### src/rtl/wb_pkg.sv
// rtl/wb_pkg.sv - shared widths and entry type for the write-back queue
package wb_pkg;

  localparam int REG_W  = 5;
  localparam int DATA_W = 32;

  typedef struct packed {
    logic [REG_W-1:0]  rd;
    logic [DATA_W-1:0] data;
  } entry_t;

endpackage

### src/rtl/wb_match.sv
// rtl/wb_match.sv - youngest-entry bypass search for one register read address
module wb_match
  import wb_pkg::*;
#(
  parameter int DEPTH = 4
) (
  input  entry_t [DEPTH-1:0]         ent_i,
  input  logic   [DEPTH-1:0]         vld_i,
  input  logic   [$clog2(DEPTH)-1:0] head_i,
  input  logic   [REG_W-1:0]         addr_i,
  output logic                       hit_o,
  output logic   [DATA_W-1:0]        data_o
);

  localparam int PW = $clog2(DEPTH);

  logic [PW-1:0] idx;

  // Walk oldest to youngest so the last match found is the youngest.
  always_comb begin
    hit_o  = 1'b0;
    data_o = '0;
    idx    = '0;
    for (int i = 0; i < DEPTH; i++) begin
      idx = head_i + PW'(i);
      if (vld_i[idx] && (ent_i[idx].rd == addr_i) && (addr_i != '0)) begin
        hit_o  = 1'b1;
        data_o = ent_i[idx].data;
      end
    end
  end

endmodule

### src/rtl/wb_queue.sv
// rtl/wb_queue.sv - register-file write-back FIFO with read-port bypass
module wb_queue
  import wb_pkg::*;
#(
  parameter int DEPTH = 4
) (
  input  logic                       Clk,
  input  logic                       Clr,
  input  logic                       In_valid,
  output logic                       In_ready,
  input  logic [REG_W-1:0]           In_reg,
  input  logic [DATA_W-1:0]          In_data,
  input  logic                       Hold,
  output logic                       We,
  output logic [REG_W-1:0]           Wr,
  output logic [DATA_W-1:0]          D,
  input  logic [REG_W-1:0]           Ra,
  input  logic [REG_W-1:0]           Rb,
  output logic                       Hit_a,
  output logic                       Hit_b,
  output logic [DATA_W-1:0]          Fa,
  output logic [DATA_W-1:0]          Fb,
  output logic [$clog2(DEPTH+1)-1:0] Count,
  output logic                       Full,
  output logic                       Empty
);

  localparam int PW = $clog2(DEPTH);
  localparam int CW = $clog2(DEPTH+1);

  entry_t [DEPTH-1:0] ent_q;
  logic   [DEPTH-1:0] vld_q, vld_d;
  logic   [PW-1:0]    head_q, head_d, tail_q, tail_d;
  logic   [CW-1:0]    count_q, count_d;
  logic               push;

  assign Count    = count_q;
  assign Full     = (count_q == CW'(DEPTH));
  assign Empty    = (count_q == '0);
  assign We       = !Empty && !Hold;
  assign Wr       = ent_q[head_q].rd;
  assign D        = ent_q[head_q].data;
  assign In_ready = !Full || We;
  // r0 offers complete the handshake but are never stored.
  assign push     = In_valid && In_ready && (In_reg != '0);

  // Pop clears before push sets: when full, head and tail share a slot.
  always_comb begin
    head_d  = head_q;
    tail_d  = tail_q;
    vld_d   = vld_q;
    count_d = count_q + CW'(push) - CW'(We);
    if (We) begin
      head_d         = head_q + 1'b1;
      vld_d[head_q]  = 1'b0;
    end
    if (push) begin
      tail_d         = tail_q + 1'b1;
      vld_d[tail_q]  = 1'b1;
    end
  end

  always_ff @(posedge Clk) begin
    if (Clr) begin
      head_q  <= '0;
      tail_q  <= '0;
      count_q <= '0;
      vld_q   <= '0;
    end else begin
      head_q  <= head_d;
      tail_q  <= tail_d;
      count_q <= count_d;
      vld_q   <= vld_d;
    end
  end

  always_ff @(posedge Clk) begin
    if (push && !Clr) begin
      ent_q[tail_q] <= '{rd: In_reg, data: In_data};
    end
  end

  wb_match #(.DEPTH(DEPTH)) u_match_a (
    .ent_i  (ent_q),
    .vld_i  (vld_q),
    .head_i (head_q),
    .addr_i (Ra),
    .hit_o  (Hit_a),
    .data_o (Fa)
  );

  wb_match #(.DEPTH(DEPTH)) u_match_b (
    .ent_i  (ent_q),
    .vld_i  (vld_q),
    .head_i (head_q),
    .addr_i (Rb),
    .hit_o  (Hit_b),
    .data_o (Fb)
  );

endmodule

### config.mk
export PLATFORM = asap7
export DESIGN_NAME = wb_queue
export DESIGN_NICKNAME = d
export VERILOG_FILES = /design/src/rtl/wb_pkg.sv /design/src/rtl/wb_match.sv /design/src/rtl/wb_queue.sv
export SDC_FILE = /design/constraint.sdc
export NUM_CORES = 1
export LEC_CHECK = 0
export ABC_AREA = 1
export BUFFER_PORTS_ARGS = -buffer_cell BUFx4_ASAP7_75t_R
export CORE_ASPECT_RATIO = 1.4
export CORE_MARGIN = 2.5
export CORE_UTILIZATION = 54
export CORNER = TC
export DETAILED_ROUTE_END_ITERATION = 8
export GPL_TIMING_DRIVEN = 0
export PLACE_DENSITY = 0.74
export SLEW_MARGIN = 20
export SYNTH_ARGS = -nofsm -noshare
export SYNTH_HDL_FRONTEND = slang
export SYNTH_HIERARCHICAL = 1
export SYNTH_MINIMUM_KEEP_SIZE = 0
export SYNTH_SLANG_ARGS = --single-unit
export TNS_END_PERCENT = 1
### constraint.sdc
# times in ps, capacitances in fF
create_clock -name Clk -period 480 [get_ports Clk]
set_clock_uncertainty 10 [all_clocks]
set_input_delay 24 -clock Clk [delete_from_list [all_inputs] [get_ports Clk]]
set_output_delay 24 -clock Clk [all_outputs]
set_load 10 [all_outputs]
== Word level (Yosys, flattened, before mapping) ==
Cells that the tools add are included.
Storage, ports and cells
  register bits after elaboration: 159
  input bits: 51
  output and inout bits: 110
  word-level logic and storage cells: 109
Operators by class
  add/subtract/negate cells: 6
  order comparisons: 7
  eq/ne operators: 9
  muxes and demuxes: 41
  bitwise gates (word level): 3
  reduce and logical (&&, ||, !) cells: 31
Operators with widths (count)
  37-bit binary-select mux with 2-bit select: 4
  32-bit 2-to-1 mux: 8
  37-bit 2-to-1 mux: 5
  148-bit bitwise mux: 1
  37-bit demux with 2-bit select: 1
  5-bit == test: 8
  1-bit logical AND: 22
  2-bit by 3-bit less-than comparator with 1-bit output, second input constant: 5
  5-bit nonzero test: 3
  1-bit 2-to-1 mux: 14
  1-bit binary-select mux with 2-bit select: 4
  4-bit 2-to-1 mux: 2
  2-bit by 1-bit adder with 2-bit output, second input constant: 2
  2-bit adder, second input constant: 2
  4-bit AND: 1
  1-bit demux with 2-bit select: 2
  2-bit by 1-bit >= comparator with 1-bit output, second input constant: 2
  1-bit logical NOT: 4
  4-bit inverter: 1
  4-bit OR: 1
  3-bit by 1-bit adder with 3-bit output: 1
  3-bit == test, second input constant: 1
  3-bit logical NOT: 1
  3-bit by 1-bit subtractor with 3-bit output: 1
  1-bit logical OR: 1

== Longest topological paths before layout ==
Gate-level depths: netlist (run 1).
  depth in word-level cells: 9
  gate-level depth with buffers: 15

== By module ==
The synthesis (run 1) kept the hierarchy.
By module, submodules not included
  wb_match: instances 2, cells an instance 1166, area each 108.227 sq um, seq. area each 0.000 sq um
  wb_queue: instances 1, cells an instance 1018, area each 144.094 sq um, seq. area each 46.364 sq um

== Least setup slack after synthesis (run 1) ==
OpenSTA, ideal clock, no wires.
  path type: register to output
  start point: register head_q[0]
  end point: output Fa[22]
  data arrival time: 427.6 ps
  data required time: 446.0 ps
  slack: 18.4 ps
  stages on the path, launching flop included: 16
  path buffers: 4
  cell sequence: DFFHQNx1 -> INVx1 -> BUFx6f -> BUFx3 -> NOR2x1 -> INVx1 -> AOI21x1 -> OAI21x1 -> NAND2x1 -> NAND2x1 -> NOR3x1 -> BUFx3 -> BUFx2 -> AOI21x1 -> NAND2x1 -> AOI21x1
Between the ends
  word-level cells in the longest chain between the ends: 9
Ends and longest elaborated chain
  from (decl): line wb_queue.sv:33  | logic [PW-1:0] head_q, head_d, tail_q, tail_d;
  from (signal assigned): line wb_queue.sv:65  | head_q <= '0;
  from (signal assigned): line wb_queue.sv:70  | head_q <= head_d;
  2-bit by 1-bit adder with 2-bit output / 37-bit binary-select mux with 2-bit select (equally long branches): line wb_match.sv:25, wb_match.sv:26, wb_match.sv:28
  37-bit binary-select mux with 2-bit select / 37-bit 2-to-1 mux (equally long branches): line wb_match.sv:26, wb_match.sv:28
  37-bit 2-to-1 mux (implied by the code) / 5-bit == test (equally long branches): line wb_match.sv:26  | if (vld_i[idx] && (ent_i[idx].rd == addr_i) && (addr_i != '0)) begin
  5-bit == test / 1-bit logical AND (equally long branches): line wb_match.sv:26
  1-bit logical AND: line wb_match.sv:26
  1-bit logical AND / 32-bit 2-to-1 mux (equally long branches): line wb_match.sv:26
  32-bit 2-to-1 mux (2 in series): line wb_match.sv:26
  32-bit 2-to-1 mux (*): line wb_match.sv:26
  to (decl): line wb_queue.sv:21  | output logic [DATA_W-1:0] Fa,
Every way passes the cells marked *; elsewhere a longest branch is shown, timed or not. The select of a mux whose other input is x is not followed.

== Worst setup path in the final report (run 1) ==
  start point: register head_q[0]
  end point: output Fa[16]
Same word-level chain as after synthesis.

==> reports/qor.tcl, run 1 <==
set qor(final_cell_area_um2) 407
set qor(synth_sequential_area_ratio) 0.129
set qor(area.growth.synth_to_final_pct) 12.9
set qor(track_usage) 0.124
set qor(synth_fp_nets) 3402
set qor(die_width_um) 26.8
set qor(coreArea_um2) 658
set qor(chipHeight_um) 35.6
set qor(worstPathArrival_ps) 507
set qor(holdWs_ps) 5.35
set qor(synth_top_area_frac) 0.129
set qor(clkSlewWorstSetupHoldPaths_ps) 14
set qor(worstSetupPathType) {register to primary output}
set qor(hold_viol_final) 0
set qor(global_route_wire_length_before_repair_um) 15000
set qor(timing.fmax_mhz) 1850
set qor(stage_delay_of_the_slowest_cell_on_the_critical_path_ps) 59
set qor(holdCritStartpoint) {In_data[7]}
set qor(worst_ep_required_time_ps) 446
set qor(internal_power_mw) 2.71
set qor(end_kind) {primary output}
set qor(worstHoldPathType) {input pin to register}
set qor(avgSynthCellArea_um2) 0.108
set qor(cap_viol_max_count) 0
set qor(post_route_core_utilization) 0.618
set qor(wl_per_cell_um) 2.65
set qor(final.min_clock_period_ps) 541
set qor(row_count) 112
set qor(synth.ff_latch_count) 159
set qor(post-synth-top-area-cell) {DFFHQNx1_ASAP7_75t_R}
set qor(cp_common_cell) {BUFx6f_ASAP7_75t_R}
set qor(iteration_count_of_the_initial_detailed_routing_pass) 4
set qor(ports) 161
set qor(cpMaxStageDelayCell) {DFFHQNx1_ASAP7_75t_R}
set qor(grt_setup_unrepaired) {yes}
set qor(remaining_drc_errors) 0
set qor(violations) {negative setup slack}
set qor(fin_nets) 3669
set qor(p_leak_nw) 398
set qor(power.share.switching) 0.518
set qor(mappedNetlistArea_um2) 361
set qor(layout-drive-gt1-share) 0.343
set qor(dieArea_um2) 955
set qor(ctsRootBufferMaster) {BUFx8_ASAP7_75t_R}
set qor(reg2reg_from) {Count[1]}
set qor(setup-tns-final_ps) -3443
set qor(dr.first_iter.drc_count) 422
set qor(grt_start_max_net_pins) 17
set qor(psw_mw) 2.91
set qor(timing.reg2reg.setup_slack_ps) 159
set qor(clock_tree.buffer_depth) 2
set qor(crit_path_cell_chain) {INVx3 > BUFx6f > XNOR2x2 > BUFx4f > OAI21x1 > AOI21x1 > NOR2x1 > NOR2x1 > NAND3x2 > BUFx6f > OAI21x1 > NAND2x1 > AOI21x1 > BUFx6f}
set qor(final-instance-count-excl-fill) 3853
set qor(number_of_inserted_diodes) 0
set qor(insertion_delay_ps) 83
set qor(first_global_vias) 26659
set qor(grt_overflow) 0
set qor(cts.sinks) 159
set qor(ys_top_cells_by_area) {DFFHQNx1_ASAP7_75t_R (13%), NOR2x1_ASAP7_75t_R (12%), AO21x1_ASAP7_75t_R (10%)}
set qor(tightest_slew_ps) 99.9
set qor(r2r_end) {Count[1]}
set qor(vias_per_cell) 7.51
set qor(io_buffers) 112
set qor(total_instance_count_after_detailed_placement) 3686
set qor(remaining_antenna_violation_count_after_routing) 0
set qor(timing.final.setup_violations) 66
set qor(postSynth.topFlopCell) {DFFHQNx1_ASAP7_75t_R}
set qor(wirelength_um) 10200
set qor(power.clock.fraction) 0.094
set qor(ff2ff_path_depth) 7
set qor(p_comb_frac) 0.768
set qor(numCtsBuffers) 17
set qor(gpl.final_weighted_congestion) 0.635
set qor(crit_path_start_kind) {register}
set qor(result_of_the_run) {finished, violations left}
set qor(crit_fanout) 8
set qor(synth_async_sr_flop_share) 0
set qor(total_count_of_max_transition_violations_in_the_final_report) 0
set qor(yosysWarnings) 34
set qor(final_worst_slack_ps) -60.9
set qor(worstHoldEndpoint) {ent_q[7]}
set qor(synthesis.instances) 3350
set qor(routed-via-count) 28939
set qor(place_area_um2) 379
set qor(starting_utilization_of_the_core_area) 0.548
set qor(cts_tree) {built}
set qor(ys_types) 35
set qor(maximum_ir_drop_on_the_vdd_rail_v) 0.00537
set qor(ctsHtreeMaxLevel) 4
set qor(seq_power_share) 0.138
set qor(power_per_cell_area_nw_per_um2) 13800
set qor(placement.setup.worst_slack_ps) -67.4
set qor(worst_slew_margin_rel) 0.688
set qor(worst_hold_path_cells) 5
set qor(dp_hpwl_um) 8590
set qor(min_period_over_period) 1.13
set qor(p_total_mw) 5.62
-- cell usage in the layout, fill, tap and decap left out, types with 5 or more instances in the layout --
cell | synthesis | final
NOR2x1_ASAP7_75t_R | 507 | 500
AO21x1_ASAP7_75t_R | 413 | 413
INVx1_ASAP7_75t_R | 336 | 332
BUFx2_ASAP7_75t_R | 217 | 272
AOI21x1_ASAP7_75t_R | 271 | 271
NAND2x1_ASAP7_75t_R | 273 | 262
OA21x2_ASAP7_75t_R | 223 | 223
NOR3x1_ASAP7_75t_R | 224 | 221
AND2x2_ASAP7_75t_R | 206 | 206
DFFHQNx1_ASAP7_75t_R | 159 | 159
NOR2x2_ASAP7_75t_R | 149 | 156
OAI21x1_ASAP7_75t_R | 119 | 119
BUFx6f_ASAP7_75t_R | 20 | 100
BUFx4_ASAP7_75t_R | 4 | 59
BUFx4f_ASAP7_75t_R | 11 | 59
BUFx3_ASAP7_75t_R | 45 | 49
AO22x1_ASAP7_75t_R | 37 | 37
AO221x1_ASAP7_75t_R | 37 | 37
BUFx12f_ASAP7_75t_R | 18 | 29
NAND3x1_ASAP7_75t_R | 20 | 18
XOR2x2_ASAP7_75t_R | 17 | 17
BUFx16f_ASAP7_75t_R | 0 | 16
NAND2x2_ASAP7_75t_R | 4 | 15
INVx3_ASAP7_75t_R | 0 | 8
AND3x1_ASAP7_75t_R | 6 | 6
NAND3x2_ASAP7_75t_R | 3 | 5
NOR3x2_ASAP7_75t_R | 2 | 5
-- final cells by class --
type / instances / area (um^2)
tap: 224 / 6.53
fill: 3766 / 251
inverter: 342 / 15.5
clock buffer: 27 / 7.93
multi-input combinational: 2528 / 271
timing repair buffer: 248 / 25.1
clock inverter: 4 / 0.292
buffer: 321 / 34.3
sequential: 159 / 46.4
-- per-layer routing --
layer	track usage	up-vias	wire length (um)
M2	0.251	15799	3480
M4	0.0185	200	768
M5	0.0323	0	372
M6	0	0	0
M7	0	-	0
M1	-	11403	-
M3	0.288	1537	5570
-- sequential cells by signal (all words and copies together), names as in the netlist --
register  cells
Count         3
ent_q       148
head_q        2
tail_q        2
vld_q         4
-- how the worst max path moves through the flow --
stage                         start     end  depth (start not counted)
final                     head_q[0]  Fa[16]                         14
after global routing      head_q[0]  Fa[15]                         16
after CTS                 head_q[0]   Hit_a                         12
after detailed placement  head_q[1]  Fa[16]                         14
after global placement    head_q[1]  Fa[16]                         14
after floorplan           head_q[0]  Fa[22]                         15
-- power by group through the flow --
stage / combinational [mW] / sequential (mW) / clock [mW]
6_report: 4.31 / 0.776 / 0.529
5_1_grt: 4.46 / 0.785 / 0.542
4_1_cts: 4.24 / 0.775 / 0.530
3_5_place_dp: 4.12 / 0.787 / 0
3_3_place_gp: 4.10 / 0.782 / 0
2_1_floorplan: 3.56 / 0.772 / 0
-- cell usage after synthesis (6+ instances only) --
master                  n
AND2x2_ASAP7_75t_R    206
AND3x1_ASAP7_75t_R      6
AO21x1_ASAP7_75t_R    413
AO221x1_ASAP7_75t_R    37
AO22x1_ASAP7_75t_R     37
AOI21x1_ASAP7_75t_R   271
BUFx12f_ASAP7_75t_R    18
BUFx2_ASAP7_75t_R     217
BUFx3_ASAP7_75t_R      45
BUFx4f_ASAP7_75t_R     11
BUFx5_ASAP7_75t_R       6
BUFx6f_ASAP7_75t_R     20
DFFHQNx1_ASAP7_75t_R  159
INVx1_ASAP7_75t_R     336
NAND2x1_ASAP7_75t_R   273
NAND3x1_ASAP7_75t_R    20
NOR2x1_ASAP7_75t_R    507
NOR2x2_ASAP7_75t_R    149
NOR3x1_ASAP7_75t_R    224
OA21x2_ASAP7_75t_R    223
OAI21x1_ASAP7_75t_R   119
XOR2x2_ASAP7_75t_R     17
-- cell families after synthesis --
| kind of cell | after synthesis | share of synthesized area |
|---|---|---|
| xor+xnor | 19 | 0.00845 |
| buf+inv | 663 | 0.125 |
| simple gates | 1401 | 0.417 |
| fa+ha+maj | 1 | 0.000566 |
| compound gates | 1107 | 0.321 |
| flops | 159 | 0.129 |
-- what timing repair did --
action                                  4_1_cts  5_1_grt
setup buffers                                29        3
hold buffers                                 82        0
endpoints found under the hold margin       159        0
gates resized for setup                     247       52
gates cloned                                 17        5
pin swaps                                    27       21
endpoints found under the setup margin       66       66
-- worst max-delay path, delay by kind of cell (launching register included) --
kind | cells | cell delay, ps
DFF | 1 | 59
AOI/OAI and AO/OA | 4 | 63
and+or+nand+nor | 4 | 93
buffers and inverters | 5 | 146
xor gates and xnor gates | 1 | 45
Note: power is estimated with default switching activity, not from simulation.
==> inputs of run 2 (changes only) <==
clock period = 660 ps   (was 480 ps; I/O delays follow)
==> run 2 against run 1 <==
- the flow now finishes without violations
- global-route usage decreased by 0.25 points
- worst hold slack lost 0.82 ps
- non-clock buffer count decreased by 59
==> reports/qor.tcl, run 2 (same netlist as run 1, synthesis figures left out) <==
set qor(number_of_inserted_diodes) 0 ;# unchanged
set qor(total_count_of_max_transition_violations_in_the_final_report) 0 ;# unchanged
set qor(final_worst_slack_ps) 21.7 ;# +82.5 ps
set qor(iteration_count_of_the_initial_detailed_routing_pass) 4 ;# unchanged
set qor(mostFrequentLayoutCell) {NOR2x1_ASAP7_75t_R}
set qor(internal_power_mw) 1.91 ;# -30%
set qor(gpl.final_weighted_congestion) 0.635 ;# unchanged
set qor(maximum_ir_drop_on_the_vdd_rail_v) 0.00362 ;# -33%
set qor(worst-path-buf-inv) 6 ;# +1
set qor(io_buffers) 112 ;# unchanged
set qor(vias_per_cell) 7.49 ;# -0.23%
set qor(cp_common_cell) {NOR2x1_ASAP7_75t_R}
set qor(ctsRootBufferMaster) {BUFx8_ASAP7_75t_R}
set qor(fin_nets) 3610 ;# -1.6%
set qor(first_global_vias) 26158 ;# -1.9%
set qor(stage_delay_of_the_slowest_cell_on_the_critical_path_ps) 64 ;# +4 ps
set qor(worst_slew_margin_rel) 0.672 ;# -0.0156
set qor(p_leak_nw) 361 ;# -9.1%
set qor(cts.sinks) 159 ;# unchanged
set qor(grt_overflow) 0 ;# unchanged
set qor(power.share.switching) 0.521 ;# +0.00294
set qor(crit_path_cell_chain) {INVx1 > BUFx6f > BUFx3 > NOR2x1 > INVx1 > AO21x1 > AOI21x1 > NOR2x1 > NOR2x1 > NAND3x1 > BUFx2 > OAI21x1 > NAND2x1 > AOI21x1 > BUFx4}
set qor(power.clock.fraction) 0.097 ;# +0.003
set qor(hold_viol_final) 0 ;# unchanged
set qor(worstHoldPathType) {input pin to register}
set qor(grt_start_max_net_pins) 17 ;# unchanged
set qor(remaining_antenna_violation_count_after_routing) 0 ;# unchanged
set qor(clkSlewWorstSetupHoldPaths_ps) 13 ;# about the same
set qor(clock_tree.buffer_depth) 2 ;# unchanged
set qor(row_count) 112 ;# unchanged
set qor(timing.final.setup_violations) 0 ;# -100%
set qor(crit_fanout) 10 ;# +2
set qor(setup-tns-final_ps) 0 ;# +3443 ps
set qor(numCtsBuffers) 17 ;# unchanged
set qor(worstPathArrival_ps) 595 ;# +88 ps
set qor(insertion_delay_ps) 82 ;# about the same
set qor(timing.critical_path.max_delay_family) {buffers and inverters}
set qor(dp_hpwl_um) 8590 ;# unchanged
set qor(worst_ep_required_time_ps) 617 ;# +171 ps
set qor(area.growth.synth_to_final_pct) 8.82
set qor(timing.fmax_mhz) 1570
set qor(result_of_the_run) {finished, final reports clean}
set qor(routed-via-count) 28429 ;# -1.8%
set qor(placement.setup.worst_slack_ps) 104 ;# +171 ps
set qor(postCtsSetupRepairBufs) 0 ;# -100%
set qor(crit_path_start_kind) {register}
set qor(layout-drive-gt1-share) 0.324 ;# -0.0181
set qor(die_width_um) 26.8 ;# unchanged
set qor(grt_setup_unrepaired) {no}
set qor(wl_per_cell_um) 2.62 ;# -1.0%
set qor(ports) 161 ;# unchanged
set qor(regMostFlops) {ent_q}
set qor(cts_tree) {built}
set qor(dr.first_iter.drc_count) 476 ;# +13%
set qor(final.min_clock_period_ps) 638
set qor(largest_register_ff_count) 148 ;# unchanged
set qor(end_kind) {primary output}
set qor(p_comb_frac) 0.762 ;# -0.006
set qor(chipHeight_um) 35.6 ;# unchanged
set qor(track_usage) 0.121 ;# -0.00250
set qor(power_per_cell_area_nw_per_um2) 10200 ;# -26%
set qor(cpMaxStageDelayCell) {DFFHQNx1_ASAP7_75t_R}
set qor(tightest_slew_ps) 105 ;# +5.00 ps
set qor(holdWs_ps) 4.53 ;# -0.819 ps
set qor(seq_power_share) 0.142 ;# +0.004
set qor(layout.cells.most_common_list) {NOR2x1_ASAP7_75t_R (507), AO21x1_ASAP7_75t_R (413), INVx1_ASAP7_75t_R (335)}
set qor(starting_utilization_of_the_core_area) 0.548 ;# unchanged
set qor(global_route_wire_length_before_repair_um) 14700 ;# -2.0%
set qor(ctsHtreeMaxLevel) 4 ;# unchanged
set qor(coreArea_um2) 658 ;# unchanged
set qor(dieArea_um2) 955 ;# unchanged
set qor(wirelength_um) 9940 ;# -2.5%
set qor(min_period_over_period) 0.967
set qor(worstSetupPathType) {register to primary output}
set qor(filler_cells_inserted) 3850 ;# +2.2%
set qor(cap_viol_max_count) 0 ;# unchanged
set qor(psw_mw) 2.08 ;# -29%
set qor(remaining_drc_errors) 0 ;# unchanged
## run 2: cell types whose count changed in the layout (fill, tap and decap cells not counted), moves of 24 or more
cell / change
BUFx4f_ASAP7_75t_R: -47
BUFx6f_ASAP7_75t_R: -80
BUFx4_ASAP7_75t_R: +57
BUFx2_ASAP7_75t_R: +24
## run 2: final cells by class
class	count	area [um^2]	share of cell area
Multi-Input combinational cell	2528	269	0.686
Sequential cell	159	46.4	0.118
Buffer	321	29.8	0.0759
Timing Repair Buffer	189	17.0	0.0434
Inverter	342	15.1	0.0385
Clock buffer	27	7.93	0.0202
Tap cell	224	6.53	0.0166
Clock inverter	4	0.292	0.000743
## run 2: path summary, 6_finish.rpt
path	from	endpoint	slack [ps]	cells after the start
worst max-delay path	head_q[0]	Fb[10]	22	15
worst min-delay path	In_reg[4]	ent_q[110]	5	4
worst max register to register	head_q[0]	vld_q[2]	320	6
worst min register to register	vld_q[3]	vld_q[3]	44	1
## run 2: worst reg2reg max path, stage delays in order (launching register included)
cell and delay, ps:
DFFHQNx1_ASAP7_75t_R 64, INVx1_ASAP7_75t_R 57, NOR2x1_ASAP7_75t_R 42, BUFx2_ASAP7_75t_R 48, BUFx2_ASAP7_75t_R 48, AO21x1_ASAP7_75t_R 36, OAI22x1_ASAP7_75t_R 14
## run 2: timing repair
item | 4_1_cts | 5_1_grt
resized for setup | 0 | 1
hold buffers | 77 | 0
setup endpoints to repair | 0 | 10
endpoints found under the hold margin | 157 | 0
## run 2: metal layers
metal / wire, um / GRT usage
M7: 0 / 0
M6: 0 / 0
M5: 361 / 0.0301
M4: 741 / 0.0155
M3: 5360 / 0.280
M2: 3480 / 0.251
## run 2: stage by stage
step / instances / area [um^2] / utilization / power, mW
2_1_floorplan: 3350 / 361 / - / 3.15
3_3_place_gp: 3686 / 379 / 0.575 / 3.55
3_5_place_dp: 3686 / 379 / 0.575 / 3.57
4_1_cts: 3794 / 392 / 0.596 / 3.96
5_1_grt: 3794 / 392 / 0.596 / 4.11
6_report: 3794 / 392 / 0.596 / 3.98
## run 2: power groups by stage
stage | sequential (mW) | clock [mW] | combinational [mW]
after floorplan | 0.561 | 0 | 2.59
after global placement | 0.569 | 0 | 2.98
after detailed placement | 0.573 | 0 | 3.00
after CTS | 0.564 | 0.386 | 3.01
after global routing | 0.571 | 0.394 | 3.14
final | 0.565 | 0.385 | 3.04
